$ cat src/rtl/multicycle_controller_pkg.sv
// Shared encodings for the multicycle RISC-V controller: FSM states, opcodes,
// datapath select codes and ALU operation codes.
package riscv_pkg;

  typedef enum logic [3:0] {
    S_FETCH, S_DECODE, S_MEMADR, S_MEMREAD, S_MEMWB, S_MEMWRITE,
    S_EXECUTER, S_EXECUTEI, S_ALUWB, S_BEQ, S_JAL
  } state_t;

  localparam logic [6:0] OP_LOAD   = 7'b0000011;
  localparam logic [6:0] OP_STORE  = 7'b0100011;
  localparam logic [6:0] OP_R      = 7'b0110011;
  localparam logic [6:0] OP_I      = 7'b0010011;
  localparam logic [6:0] OP_JAL    = 7'b1101111;
  localparam logic [6:0] OP_BRANCH = 7'b1100011;

  localparam logic [2:0] ALU_ADD = 3'b000;
  localparam logic [2:0] ALU_SUB = 3'b001;
  localparam logic [2:0] ALU_AND = 3'b010;
  localparam logic [2:0] ALU_OR  = 3'b011;
  localparam logic [2:0] ALU_SLT = 3'b101;

  localparam logic [1:0] ALUOP_ADD  = 2'b00;
  localparam logic [1:0] ALUOP_SUB  = 2'b01;
  localparam logic [1:0] ALUOP_FUNC = 2'b10;

  localparam logic [1:0] RES_ALUOUT    = 2'b00;
  localparam logic [1:0] RES_DATA      = 2'b01;
  localparam logic [1:0] RES_ALURESULT = 2'b10;

  localparam logic [1:0] SRCA_PC    = 2'b00;
  localparam logic [1:0] SRCA_OLDPC = 2'b01;
  localparam logic [1:0] SRCA_RD1   = 2'b10;

  localparam logic [1:0] SRCB_RD2  = 2'b00;
  localparam logic [1:0] SRCB_IMM  = 2'b01;
  localparam logic [1:0] SRCB_FOUR = 2'b10;

  localparam logic [1:0] IMM_I = 2'b00;
  localparam logic [1:0] IMM_S = 2'b01;
  localparam logic [1:0] IMM_B = 2'b10;
  localparam logic [1:0] IMM_J = 2'b11;

  function automatic logic [1:0] imm_src(input logic [6:0] op);
    case (op)
      OP_STORE:  return IMM_S;
      OP_BRANCH: return IMM_B;
      OP_JAL:    return IMM_J;
      default:   return IMM_I;
    endcase
  endfunction

endpackage

$ cat src/rtl/multicycle_controller_if.sv
// Instruction fields / flags in, datapath control strobes and selects out.
interface multicycle_controller_if;
  logic [6:0] op;
  logic [2:0] funct3;
  logic       funct7b5;
  logic       Zero;
  logic       PCWrite, AdrSrc, IRWrite, MemWrite, RegWrite;
  logic [1:0] ResultSrc, ALUSrcA, ALUSrcB, ImmSrc;
  logic [2:0] ALUControl;

  modport master (
    input  op, funct3, funct7b5, Zero,
    output PCWrite, AdrSrc, IRWrite, MemWrite, RegWrite,
           ResultSrc, ALUSrcA, ALUSrcB, ImmSrc, ALUControl
  );

  modport slave (
    output op, funct3, funct7b5, Zero,
    input  PCWrite, AdrSrc, IRWrite, MemWrite, RegWrite,
           ResultSrc, ALUSrcA, ALUSrcB, ImmSrc, ALUControl
  );
endinterface

$ cat src/rtl/multicycle_controller_alu_decoder.sv
// Maps the FSM's ALUOp plus instruction fields to an ALU operation code.
module alu_decoder
  import riscv_pkg::*;
(
  input  logic [1:0] ALUOp,
  input  logic [2:0] funct3,
  input  logic       op5,
  input  logic       funct7b5,
  output logic [2:0] ALUControl
);

  always_comb begin
    ALUControl = ALU_ADD;
    case (ALUOp)
      ALUOP_SUB:  ALUControl = ALU_SUB;
      ALUOP_FUNC: begin
        case (funct3)
          // op5 separates R-type sub from addi, which has no sub form
          3'b000:  ALUControl = (op5 & funct7b5) ? ALU_SUB : ALU_ADD;
          3'b010:  ALUControl = ALU_SLT;
          3'b110:  ALUControl = ALU_OR;
          3'b111:  ALUControl = ALU_AND;
          default: ALUControl = ALU_ADD;
        endcase
      end
      default:    ALUControl = ALU_ADD;
    endcase
  end

endmodule

$ cat src/rtl/multicycle_controller.sv
// Moore FSM controller for a multicycle RISC-V datapath; ALU op decode lives
// in alu_decoder, PC enable and immediate format are derived here.
module multicycle_controller
  import riscv_pkg::*;
#(
  parameter bit BNE_EN = 1'b1
) (
  input  logic clk,
  input  logic reset,
  multicycle_controller_if.master ctrl
);

  state_t     state_q, state_d, out_st;
  logic       pc_update, branch, ir_write, mem_write, reg_write, adr_src, take;
  logic [1:0] alu_op, result_src, src_a, src_b;

  always_ff @(posedge clk) begin
    if (!reset) state_q <= S_FETCH;
    else        state_q <= state_d;
  end

  always_comb begin
    state_d = state_q;
    case (state_q)
      S_FETCH:  state_d = S_DECODE;
      S_DECODE: begin
        case (ctrl.op)
          OP_LOAD, OP_STORE: state_d = S_MEMADR;
          OP_R:              state_d = S_EXECUTER;
          OP_I:              state_d = S_EXECUTEI;
          OP_JAL:            state_d = S_JAL;
          OP_BRANCH:         state_d = S_BEQ;
          default:           state_d = S_FETCH;
        endcase
      end
      S_MEMADR:   state_d = (ctrl.op == OP_LOAD) ? S_MEMREAD : S_MEMWRITE;
      S_MEMREAD:  state_d = S_MEMWB;
      S_EXECUTER, S_EXECUTEI, S_JAL: state_d = S_ALUWB;
      default:    state_d = S_FETCH;
    endcase
  end

  // Under reset the outputs decode as FETCH; enables are masked below.
  always_comb begin
    out_st     = reset ? state_q : S_FETCH;
    pc_update  = 1'b0;
    branch     = 1'b0;
    ir_write   = 1'b0;
    mem_write  = 1'b0;
    reg_write  = 1'b0;
    adr_src    = 1'b0;
    alu_op     = ALUOP_ADD;
    result_src = RES_ALUOUT;
    src_a      = SRCA_PC;
    src_b      = SRCB_RD2;
    case (out_st)
      S_FETCH: begin
        ir_write = 1'b1; pc_update = 1'b1;
        src_b = SRCB_FOUR; result_src = RES_ALURESULT;
      end
      S_DECODE:   begin src_a = SRCA_OLDPC; src_b = SRCB_IMM; end
      S_MEMADR:   begin src_a = SRCA_RD1;   src_b = SRCB_IMM; end
      S_MEMREAD:  adr_src = 1'b1;
      S_MEMWB:    begin result_src = RES_DATA; reg_write = 1'b1; end
      S_MEMWRITE: begin adr_src = 1'b1; mem_write = 1'b1; end
      S_EXECUTER: begin src_a = SRCA_RD1; src_b = SRCB_RD2; alu_op = ALUOP_FUNC; end
      S_EXECUTEI: begin src_a = SRCA_RD1; src_b = SRCB_IMM; alu_op = ALUOP_FUNC; end
      S_ALUWB:    reg_write = 1'b1;
      S_JAL:      begin src_a = SRCA_OLDPC; src_b = SRCB_FOUR; pc_update = 1'b1; end
      S_BEQ:      begin src_a = SRCA_RD1; src_b = SRCB_RD2; alu_op = ALUOP_SUB; branch = 1'b1; end
      default:    ;
    endcase
  end

  assign take = (BNE_EN && ctrl.funct3 == 3'b001) ? ~ctrl.Zero : ctrl.Zero;

  assign ctrl.PCWrite   = reset & (pc_update | (branch & take));
  assign ctrl.IRWrite   = reset & ir_write;
  assign ctrl.MemWrite  = reset & mem_write;
  assign ctrl.RegWrite  = reset & reg_write;
  assign ctrl.AdrSrc    = adr_src;
  assign ctrl.ResultSrc = result_src;
  assign ctrl.ALUSrcA   = src_a;
  assign ctrl.ALUSrcB   = src_b;
  assign ctrl.ImmSrc    = imm_src(ctrl.op);

  alu_decoder u_alu_dec (
    .ALUOp      (alu_op),
    .funct3     (ctrl.funct3),
    .op5        (ctrl.op[5]),
    .funct7b5   (ctrl.funct7b5),
    .ALUControl (ctrl.ALUControl)
  );

endmodule

$ cat src/flat_wrapper.sv
// flat-port wrapper written by rule: the top's interface ports become plain ports
module multicycle_controller_flat import riscv_pkg::*;
#(
  parameter bit BNE_EN = 1'b1
)
  (clk, reset, ctrl_op, ctrl_funct3, ctrl_funct7b5, ctrl_Zero, ctrl_PCWrite, ctrl_AdrSrc, ctrl_IRWrite, ctrl_MemWrite, ctrl_RegWrite, ctrl_ResultSrc, ctrl_ALUSrcA, ctrl_ALUSrcB, ctrl_ImmSrc, ctrl_ALUControl);
  multicycle_controller_if ctrl_i ();
  input  logic clk;
  input  logic reset;
  input wire logic [$bits(ctrl_i.op)-1:0] ctrl_op;
  input wire logic [$bits(ctrl_i.funct3)-1:0] ctrl_funct3;
  input wire logic [$bits(ctrl_i.funct7b5)-1:0] ctrl_funct7b5;
  input wire logic [$bits(ctrl_i.Zero)-1:0] ctrl_Zero;
  output wire logic [$bits(ctrl_i.PCWrite)-1:0] ctrl_PCWrite;
  output wire logic [$bits(ctrl_i.AdrSrc)-1:0] ctrl_AdrSrc;
  output wire logic [$bits(ctrl_i.IRWrite)-1:0] ctrl_IRWrite;
  output wire logic [$bits(ctrl_i.MemWrite)-1:0] ctrl_MemWrite;
  output wire logic [$bits(ctrl_i.RegWrite)-1:0] ctrl_RegWrite;
  output wire logic [$bits(ctrl_i.ResultSrc)-1:0] ctrl_ResultSrc;
  output wire logic [$bits(ctrl_i.ALUSrcA)-1:0] ctrl_ALUSrcA;
  output wire logic [$bits(ctrl_i.ALUSrcB)-1:0] ctrl_ALUSrcB;
  output wire logic [$bits(ctrl_i.ImmSrc)-1:0] ctrl_ImmSrc;
  output wire logic [$bits(ctrl_i.ALUControl)-1:0] ctrl_ALUControl;
  assign ctrl_i.op = ctrl_op;
  assign ctrl_i.funct3 = ctrl_funct3;
  assign ctrl_i.funct7b5 = ctrl_funct7b5;
  assign ctrl_i.Zero = ctrl_Zero;
  assign ctrl_PCWrite = ctrl_i.PCWrite;
  assign ctrl_AdrSrc = ctrl_i.AdrSrc;
  assign ctrl_IRWrite = ctrl_i.IRWrite;
  assign ctrl_MemWrite = ctrl_i.MemWrite;
  assign ctrl_RegWrite = ctrl_i.RegWrite;
  assign ctrl_ResultSrc = ctrl_i.ResultSrc;
  assign ctrl_ALUSrcA = ctrl_i.ALUSrcA;
  assign ctrl_ALUSrcB = ctrl_i.ALUSrcB;
  assign ctrl_ImmSrc = ctrl_i.ImmSrc;
  assign ctrl_ALUControl = ctrl_i.ALUControl;
  multicycle_controller #(.BNE_EN(BNE_EN)) u_core (.clk(clk), .reset(reset), .ctrl(ctrl_i));
endmodule
$ cat config.mk
export PLATFORM = ihp-sg13g2
export DESIGN_NAME = multicycle_controller_flat
export DESIGN_NICKNAME = d
export VERILOG_FILES = /design/src/rtl/multicycle_controller_pkg.sv /design/src/rtl/multicycle_controller_if.sv /design/src/rtl/multicycle_controller_alu_decoder.sv /design/src/rtl/multicycle_controller.sv /design/src/flat_wrapper.sv
export SDC_FILE = /design/constraint.sdc
export NUM_CORES = 1
export LEC_CHECK = 0
export ABC_AREA = 0
export BUFFER_PORTS_ARGS = -buffer_cell sg13g2_buf_1
export CORE_AREA = 24 24 87 90
export DETAILED_ROUTE_END_ITERATION = 16
export DIE_AREA = 0 0 111 114
export GPL_TIMING_DRIVEN = 0
export SLEW_MARGIN = 0
export SYNTH_ARGS = -nofsm -noshare
export SYNTH_HDL_FRONTEND = slang
export SYNTH_SLANG_ARGS = --single-unit
$ cat constraint.sdc
create_clock -name clk -period 1.3 [get_ports clk]
set_input_delay 0.195 -clock clk [delete_from_list [all_inputs] [get_ports clk]]
set_output_delay 0.195 -clock clk [all_outputs]
set_load 0.005 [all_outputs]
Word level (Yosys, flattened, before mapping)
Cells that the tools add are included.
Word-level totals
  register bits: 4
  word-level logic and storage cells: 68
  output and inout port bits: 16
  input port bits: 14
Cells by class
  bitwise operators: 8
  mux-type cells: 19
  eq/ne operators: 28
  reduce and logical (&&, ||, !) cells: 12
Operators with widths (number)
  $pmux W4 S5: 2
  $eq A4 B3 Y1 const B: 6
  $eq A4 B2 Y1 const B: 4
  $eq A4 B4 Y1 const B: 4
  $pmux W2 S2: 4
  $eq A7 B6 Y1 const B: 2
  $eq A7 B7 Y1 const B: 2
  $pmux W3 S4: 1
  $reduce_or A2 Y1: 6
  $eq A4 B1 Y1 const B: 2
  $logic_not A4 Y1: 2
  $mux W1: 8
  $eq A7 B2 Y1 const B: 1
  $eq A7 B5 Y1 const B: 1
  $and A1 B1 Y1: 6
  $eq A3 B3 Y1 const B: 2
  $pmux W2 S3: 1
  $pmux W3 S2: 1
  $reduce_or A3 Y1: 2
  $mux W4: 1
  $reduce_or A4 Y1: 1
  $eq A3 B1 Y1 const B: 1
  $eq A3 B2 Y1 const B: 1
  $logic_not A3 Y1: 1
  5 further kinds: 5

Longest topological paths before layout
Gate-level depths: netlist (run 1).
  depth in word-level cells: 6
  gate-level depth with buffers: 5
  mapped depth without buffers: 4

Cells and area by module
From an unflattened synthesis (run 1), not the netlist that was laid out.
Second synthesis, totals
  cell total of the unflattened synthesis: 89
  area, all modules: 1034.2 sq um
Modules (own cells, without submodules)
  multicycle_controller: cells an instance 80, instances 1, area each 947.1 sq um, seq. area each 196.0 sq um
  alu_decoder: cells an instance 9, instances 1, area each 87.1 sq um, seq. area each 0.0 sq um

Worst setup path after synthesis (run 1)
No wires, ideal clock.
  path type: reg-to-output
  start: register u_core.state_q[1]
  end: output port ctrl_PCWrite
  path buffers: 1
  required time: 1.105 ns
  data arrival time: 0.633 ns
  stages on the path, launching flop included: 6
  setup slack: 0.472 ns
  cell sequence: dfrbpq_1 buf_8 nand2b_2 nor4_2 nor3_1 nor3_2
On the way
  cells in the longest elaborated chain, start to end: 6
  elaborated cells on any way between the ends: 10
  those cells by class: eq/ne (2); mux (3); bitwise (3); reduce/logical (2)
Ends and longest elaborated chain
  start: declaration: RTL line multicycle_controller.sv:13  | state_t state_q, state_d, out_st;
  start signal: assignment: RTL line multicycle_controller.sv:19  | else state_q <= state_d;
  $mux W4 (*): RTL line multicycle_controller.sv:45  | out_st = reset ? state_q : S_FETCH;
  $eq A4 B4 Y1 / $logic_not A4 Y1 (equally long branches): RTL line multicycle_controller.sv:56  | case (out_st)
  $reduce_or A2 Y1 (no source line) / $mux W1 (equally long branches)
  $mux W1 / $and A1 B1 Y1 (equally long branches): RTL line multicycle_controller.sv:56, multicycle_controller.sv:77
  $or A1 B1 Y1 (*): RTL line multicycle_controller.sv:77  | assign ctrl.PCWrite = reset & (pc_update | (branch & take));
  $and A1 B1 Y1 (*): RTL line multicycle_controller.sv:77
  end: declaration: RTL line flat_wrapper.sv:14  | output wire logic [$bits(ctrl_i.PCWrite)-1:0] ctrl_PCWrite;
Every way passes the cells marked *; elsewhere a longest branch is shown, timed or not.

Worst setup path in the final report (run 1)
  start: register u_core.state_q[0]
  end: output port ctrl_ALUSrcA[1]
On the way
  cells in the longest elaborated chain, start to end: 4
  elaborated cells on any way between the ends: 10
  those cells by class: eq/ne (6); mux (2); reduce/logical (2)
Ends and longest elaborated chain
  $mux W4 (*): RTL line multicycle_controller.sv:45
  $eq A4 B3 Y1 (tied with other cells): RTL line multicycle_controller.sv:56
  $reduce_or A4 Y1 (no source line) / $reduce_or A2 Y1 (equally long branches)
  $pmux W2 S2 (*): RTL line multicycle_controller.sv:56
  end: declaration: RTL line flat_wrapper.sv:20  | output wire logic [$bits(ctrl_i.ALUSrcA)-1:0] ctrl_ALUSrcA;
Marked as above.

==> results of run 1 <==
-- worst paths after layout --
path                                      from                            to  slack, ns  cells past startpoint
setup reg to reg  u_core.state_q[3]$_SDFF_PN0_  u_core.state_q[3]$_SDFF_PN0_       0.41                      5
hold reg to reg   u_core.state_q[1]$_SDFF_PN0_  u_core.state_q[0]$_SDFF_PN0_       0.47                      4
setup / recovery  u_core.state_q[0]$_SDFF_PN0_               ctrl_ALUSrcA[1]       0.11                      7
hold / removal                      ctrl_op[4]  u_core.state_q[2]$_SDFF_PN0_       0.31                      3
-- final cells by class --
type / instances / area, um^2
plain buffers: 4 / 50.8
inverters: 7 / 38.1
clock buffers: 3 / 27.2
multi-input cells: 75 / 769
fillers: 271 / 2450
repair buffers: 33 / 243
tie cells: 4 / 29.0
flip-flops and latches: 4 / 196
-- power groups by stage --
stage	logic (mW)	clock network, mW	registers (mW)
after floorplan	0.0408	0	0.172
after global routing	0.0883	0.0856	0.172
after CTS	0.0753	0.0771	0.172
after detailed placement	0.0751	0	0.173
final	0.0779	0.0736	0.172
after global placement	0.0716	0	0.173
-- cells in the mapped netlist (all sizes together) --
cell | count | share of area
a22oi | 3 | 0.031
nand2b | 5 | 0.049
or2 | 2 | 0.017
nor2b | 4 | 0.038
mux2 | 1 | 0.017
a21o | 1 | 0.012
nor4 | 7 | 0.094
buf | 4 | 0.049
xnor2 | 1 | 0.014
a21oi | 10 | 0.087
o21ai | 5 | 0.043
nand2 | 9 | 0.069
nor3 | 11 | 0.10
dfrbpq | 4 | 0.19
xor2 | 2 | 0.028
nand3b | 2 | 0.024
tiehi | 1 | 0.0069
inv | 7 | 0.036
nand3 | 3 | 0.026
nor2 | 8 | 0.055
and4 | 1 | 0.014
-- metal layers --
metal   GRT usage  vias up  part of all wire
Metal5          0        -                 0
Metal4          0        0             0.022
Metal1          -      394                 -
Metal3     0.0563       13              0.49
Metal2     0.0845      329              0.49
-- critical path: cells and delay by family (launching register included) --
family,cells,cell delay (ns)
buf+inv,3,0.31
simple gates,3,0.25
flops,1,0.23
compound gates,1,0.05
-- timing repair --
item                                   CTS  global route
endpoints found under the hold margin    0             0
gates resized for setup                  0             4
setup endpoints to repair                0             6
setup buffers                            0             1
-- through the flow --
step | utilization | power [mW] | hold slack, ns | std cells
global route | 0.356 | 0.346 | 0.336 | 130
global placement | 0.336 | 0.245 | 0.442 | 123
floorplan | - | 0.213 | 0.306 | 94
finish | 0.356 | 0.323 | 0.310 | 130
CTS | 0.349 | 0.324 | 0.304 | 129
detailed placement | 0.342 | 0.249 | 0.449 | 126
-- placed cells by master, fill, tap and decap left out --
cell / Yosys / routed
mux2_1: 1 / 1
nand3_1: 3 / 3
nor2b_2: 1 / 1
nand2b_2: 1 / 1
tiehi: 1 / 4
dfrbpq_1: 4 / 4
nand2_2: 2 / 2
buf_1: 0 / 31
nor3_2: 1 / 1
o21ai_1: 5 / 5
nor4_2: 2 / 3
xnor2_1: 1 / 1
nor2_2: 0 / 1
nand2b_1: 4 / 4
nor2_1: 8 / 7
and4_1: 1 / 1
a21oi_1: 10 / 10
or2_1: 2 / 2
nand2_1: 7 / 7
a22oi_1: 3 / 3
xor2_1: 2 / 2
nor4_1: 5 / 4
nor2b_1: 3 / 3
nor3_1: 10 / 10
nand3b_1: 2 / 2
inv_1: 7 / 7
buf_2: 3 / 8
buf_8: 1 / 1
a21o_1: 1 / 1
-- logic make-up after synthesis --
family | after synthesis | synth area share
xor gates and xnor gates | 3 | 0.0416
other | 1 | 0.00693
and+or+nand+nor | 52 | 0.489
AOI/OAI and AO/OA | 19 | 0.173
DFF | 4 | 0.187
muxes | 1 | 0.0173
buffers and inverters | 11 | 0.0849
==> reports/qor.yml, run 1 <==
drt-wirelength-per-cell_um: 23.2
layout_setup_ws_ns: 0.110
largest_register_ffs: 4
slowest_stage: "dfrbpq_1"
finClkSkew_ns: 0.00150
ys_ff_latch: 4
drtIter0Drc: 96
hold_violations: 0
peakVddDrop_mv: 1.27
path_class: "reg2out"
io_pins: 30
gp_congestion: 0.517
start_kind: "register"
drtAntennaViolNets: 0
power.leakage_nw: 155
die_x_um: 111
max_freq_mhz: 841
pwr-share-clk: 0.227
max_stage_delay_ns: 0.23
finalCritPeriodShare: 0.915
top_regs: "u_core.state_q (4)"
first_pass_iters: 4
worst_pin_slew_ns: 0.206
clockBufferDepth: 2
dpl_cell_area_um2: 1300
slew_violations: 0
preCtsSetupSlack_ns: 0.197
grt_pass1_wl_um: 4900
hold_path_class: "in2reg"
arrival_ns: 0.99
crit_path_end_kind: "output port"
ys_seq_area_frac: 0.187
yosysWarnings: 1
slew_headroom: 0.918
power.share.combinational: 0.241
portBuffers: 29
fin_crit_ns: 1.19
power_switching_share: 0.238
clock_latency_ns: 0.13
crit_chain: "buf_2 -> buf_2 -> nand2_1 -> nor3_1 -> a21oi_1 -> nor2_1 -> buf_1"
die_h_um: 114
wl_metal2_um: 1480
rows: 16
cp_common_cell: "buf_2"
p_per_area_nw_per_um2: 239
num_tap_cells: 0
drt-total-wl_um: 3020
stdcell_area_um2: 1350
grt_pass1_vias: 782
status: "finished clean"
setup_viol: 0
hpwl_um: 2560
fanout_violations: 0
internal_power_mw: 0.246
vias: 736
nNetsFinal: 146
route.metal3.wl_um: 1470
drc_errors: 0
yosysUniqueCellTypes: 27
largest-register: "u_core.state_q"
cap_violations: 0
critical_path.max_fanout: 8
syn_avg_cell_area_um2: 11.5
fin_setup_tns_ns: 0
initial_core_util: 0.275
netlist_area_um2: 1050
metal4WireLength_um: 65
die_area_um2: 12700
cts-root-buf: "buf_2"
syn_inst: 91
track_usage: 0.0343
path_clk_slew_ns: 0.03
via_per_inst: 5.66
coreArea_um2: 3800
antenna_found_initial: 0
gr-total-overflow: 0
htree_num_levels: 1
power_switching_mw: 0.0771
rsz0062_at_grt: "false"
drive_gt1_frac: 0.138
cts_buffers: 3
grt_max_degree: 9
diodes: 0
tritoncts: "done"
cts.sinks: 4
required_ns: 1.11
hold_buffers: 0
seq_power_share: 0.532
areaGrowthSynthToFinish_pct: 29.3
No activity file was read; power rests on OpenSTA's default activity.
==> inputs of run 2 (changes only) <==
- CTS_BUF_LIST: unset -> sg13g2_buf_16
==> reports/qor.yml, run 2 (same netlist as run 1, synthesis figures left out) <==
status: "finished clean"
slew_headroom: 0.918
drt-total-wl_um: 2960
layout_setup_ws_ns: 0.122
cp_top_family: "buffers and inverters"
hpwl_um: 2560
finalCritPeriodShare: 0.906
via_per_inst: 5.69
die_x_um: 111
arrival_ns: 0.98
slew_violations: 0
antenna_found_initial: 0
stdcell_area_um2: 1450
max_stage_delay_ns: 0.20
tritoncts: "done"
die_area_um2: 12700
die_h_um: 114
final_common_cell: "buf_1"
finClkSkew_ns: 0.000308
diodes: 0
hold_buffers: 0
drive_gt1_frac: 0.124
rows: 16
crit_chain: "buf_2 -> buf_1 -> nand2_1 -> nor3_1 -> a21oi_1 -> nor2_1 -> buf_1"
drtIter0Drc: 50
grt_pass1_vias: 781
drc_errors: 0
portBuffers: 29
worst_pin_slew_ns: 0.206
critical_path.max_fanout: 8
vias: 734
reg2reg_from: "u_core.state_q[3]$_SDFF_PN0_"
slowest_stage: "dfrbpq_1"
setup_viol: 0
cts-root-buf: "buf_16"
layout_common_cells: "31 x buf_1, 10 x nor3_1, 10 x a21oi_1"
cp.buffers_inverters: 3
top_regs: "u_core.state_q (4)"
drt-wirelength-per-cell_um: 22.9
drtAntennaViolNets: 0
htree_num_levels: 1
dpl_cell_area_um2: 1300
largest-register: "u_core.state_q"
max_freq_mhz: 849
first_pass_iters: 6
gr-total-overflow: 0
peakVddDrop_mv: 8.16
power.leakage_nw: 153
reg2regPathDepth: 5
path_clk_slew_ns: 0.02
io_pins: 30
start_kind: "register"
hold_path_class: "in2reg"
rsz0062_at_grt: "false"
fin_crit_ns: 1.18
nNetsFinal: 145
path_class: "reg2out"
gp_congestion: 0.517
crit_cells: 7
clockBufferDepth: 2
crit_path_end_kind: "output port"
post-route-util: 0.381
p_per_area_nw_per_um2: 444
coreArea_um2: 3800
largest_register_ffs: 4
areaGrowthSynthToFinish_pct: 38.5
grt_pass1_wl_um: 4870
cp_common_cell: "buf_1"
num_tap_cells: 0
grt_max_degree: 9
hold_slack_ns: 0.333
cap_violations: 0
track_usage: 0.0338
required_ns: 1.11
postCtsSetupRepairBufs: 0
cts.sinks: 4
hold_violations: 0
hp-start: "ctrl_op[4]"
whs_path_depth: 3
crit_path_start: "u_core.state_q[3]$_SDFF_PN0_"
preCtsSetupSlack_ns: 0.197
clock_latency_ns: 0.11
fanout_violations: 0
cts_buffers: 3
initial_core_util: 0.275
fin_setup_tns_ns: 0
run 2: cell count changes in the layout (fill, tap and decap cells not counted):
cell / before / now
nor2_1: 7 / 8
buf_2: 8 / 4
nor2_2: 1 / 0
buf_16: 0 / 3
run 2: repair_timing:
item	4_1_cts	5_1_grt
resized for setup	0	2
endpoints found under the setup margin	0	2
hold endpoints to repair	0	0
run 2: worst paths after layout:
check / to / slack [ns]
hold reg to reg: u_core.state_q[0]$_SDFF_PN0_ / 0.47
setup reg to reg: u_core.state_q[3]$_SDFF_PN0_ / 0.37
setup / recovery: ctrl_ALUSrcA[1] / 0.12
hold / removal: u_core.state_q[2]$_SDFF_PN0_ / 0.33
run 2: through the flow:
step | std cells | power [mW]
floorplan | 94 | 0.213
global placement | 123 | 0.245
detailed placement | 126 | 0.249
CTS | 129 | 0.648
global route | 129 | 0.666
finish | 129 | 0.643
run 2: worst register-to-register path, stage delays in order, from the launching register on:
cell      delay (ns)
dfrbpq_1        0.19
buf_2           0.09
buf_1           0.15
nor4_1          0.18
a22oi_1         0.09
nor3_1          0.09
run 2: cell type report:
class	count	area [um^2]
fillers	260	2350
flip-flops and latches	4	196
repair buffers	32	234
multi-input cells	75	766
plain buffers	4	50.8
tie cells	4	29.0
clock buffers	3	136
inverters	7	38.1
run 2: power by group:
group          switching (mW)  internal, mW  total (mW)
Clock                  0.0604         0.334       0.395
Sequential            0.00249         0.170       0.172
Combinational          0.0454        0.0309      0.0763
Total                   0.108         0.535       0.643
run 2: routing by layer:
metal   vias up  wire, um  global-route usage
Metal5        -         0                   0
Metal2      332      1460              0.0845
Metal4        0        46                   0
Metal1      392         -                   -
Metal3       10      1450              0.0546
==> inputs of run 3 (changes only) <==
- CORE_AREA: 24 24 87 90 -> 30 30 93 96
- DIE_AREA: 0 0 111 114 -> 0 0 123 126
==> reports/qor.yml, run 3 (same netlist as run 1, synthesis figures left out) <==
setup_viol: 0
grt_max_degree: 9
first_pass_iters: 4
top_regs: "u_core.state_q (4)"
rows: 17
die_h_um: 126
fin_crit_ns: 1.19
die_area_um2: 15500
drive_gt1_frac: 0.116
fanout_violations: 0
finalPower_mw: 0.641
via_per_inst: 5.67
stdcell_area_um2: 1440
arrival_ns: 1.00
cts-root-buf: "buf_16"
grt_pass1_wl_um: 4690
worst_pin_slew_ns: 0.198
wl_metal2_um: 1630
peakVddDrop_mv: 2.21
power.leakage_nw: 164
crit_chain: "buf_2 -> buf_1 -> o21ai_1 -> nor3_1 -> nor3_2 -> buf_1"
metal4WireLength_um: 79
diodes: 0
cts.sinks: 4
cp_top_family: "buffers and inverters"
hpwl_um: 2700
num_tap_cells: 0
rsz0062_at_grt: "false"
drtIter0Drc: 53
hold_violations: 0
finClkSkew_ns: 0.000269
r2r_setup_slack_ns: 0.39
r2r-end: "u_core.state_q[1]$_SDFF_PN0_"
drt-total-wl_um: 3050
final_common_cell: "buf_1"
slew_violations: 0
htree_num_levels: 1
drt-wirelength-per-cell_um: 23.6
die_x_um: 123
tritoncts: "done"
coreArea_um2: 4010
reg2regPathDepth: 5
critical_path.max_fanout: 8
vias: 732
largest-register: "u_core.state_q"
slowest_stage: "dfrbpq_1"
dpl_cell_area_um2: 1300
layout_common_cells: "31 x buf_1, 10 x nor3_1, 10 x a21oi_1"
cap_violations: 0
nNetsFinal: 145
reg2reg_from: "u_core.state_q[0]$_SDFF_PN0_"
p_per_area_nw_per_um2: 446
clockBufferDepth: 2
track_usage: 0.0266
hold_path_class: "in2reg"
gr-total-overflow: 0
max_freq_mhz: 837
fillers: 291
slew_headroom: 0.921
required_ns: 1.11
antenna_found_initial: 0
fin_setup_tns_ns: 0
drc_errors: 0
initial_core_util: 0.261
start_kind: "register"
hold_slack_ns: 0.335
crit_path_end_kind: "output port"
portBuffers: 29
postCtsSetupRepairBufs: 0
finalCritPeriodShare: 0.919
max_stage_delay_ns: 0.23
path_clk_slew_ns: 0.02
cts_buffers: 3
areaGrowthSynthToFinish_pct: 37.4
cp_common_cell: "buf_1"
cp.buffers_inverters: 3
status: "finished clean"
drtAntennaViolNets: 0
route.metal3.wl_um: 1330
io_pins: 30
grt_pass1_vias: 745
gp_congestion: 0.523
largest_register_ffs: 4
path_class: "reg2out"
clock_latency_ns: 0.11
hp-start: "ctrl_op[4]"
whs_path_depth: 3
hold-path-endpoint: "u_core.state_q[2]$_SDFF_PN0_"
[run 3: changes by cell type in the layout (fill, tap and decap cells not counted)]
cell,delta
nor4_2,-1
nor4_1,+1
[run 3: timing repair]
item / CTS / global route
resized for setup: 0 / 1
hold buffers: 0 / 0
setup endpoints to repair: 0 / 1
[run 3: per-stage QoR]
step / util / std cells / setup WS, ns
after floorplan: - / 94 / 0.472
after global placement: 0.319 / 123 / 0.211
after detailed placement: 0.324 / 126 / 0.198
after CTS: 0.358 / 129 / 0.0714
after global routing: 0.359 / 129 / 0.0246
final: 0.359 / 129 / 0.106
[run 3: layout make-up]
class | count | area, um^2 | share of cell area
Sequential cell | 4 | 196 | 0.136
Buffer | 4 | 50.8 | 0.0353
Clock buffer | 3 | 136 | 0.0946
Multi-Input combinational cell | 75 | 755 | 0.525
Inverter | 7 | 38.1 | 0.0265
Tie cell | 4 | 29.0 | 0.0202
Timing Repair Buffer | 32 | 234 | 0.163
[run 3: how the worst max path moves through the flow]
stage | from | endpoint | cells after the start
detailed placement | reset | ctrl_ALUControl[0] | 6
finish | u_core.state_q[0]$_SDFF_PN0_ | ctrl_PCWrite | 6
floorplan | u_core.state_q[1]$_SDFF_PN0_ | ctrl_PCWrite | 5
global placement | reset | ctrl_ALUControl[0] | 6
CTS | u_core.state_q[3]$_SDFF_PN0_ | ctrl_ALUSrcA[1] | 7
global route | u_core.state_q[3]$_SDFF_PN0_ | ctrl_ALUSrcA[1] | 7
[run 3: layer usage]
metal	track usage	share of wire
Metal2	0.0702	0.54
Metal3	0.0401	0.44
Metal4	0	0.026
Metal5	0	0
[run 3: worst min-delay path: stages]
cell and delay, ns:
buf_1 0.10, nand3_1 0.06, a21oi_1 0.06
[run 3: power breakdown]
group          total, mW  internal [mW]  switching [mW]
Sequential         0.172          0.170         0.00248
Clock              0.394          0.334          0.0597
Combinational     0.0751         0.0304          0.0447
Total              0.641          0.534           0.107
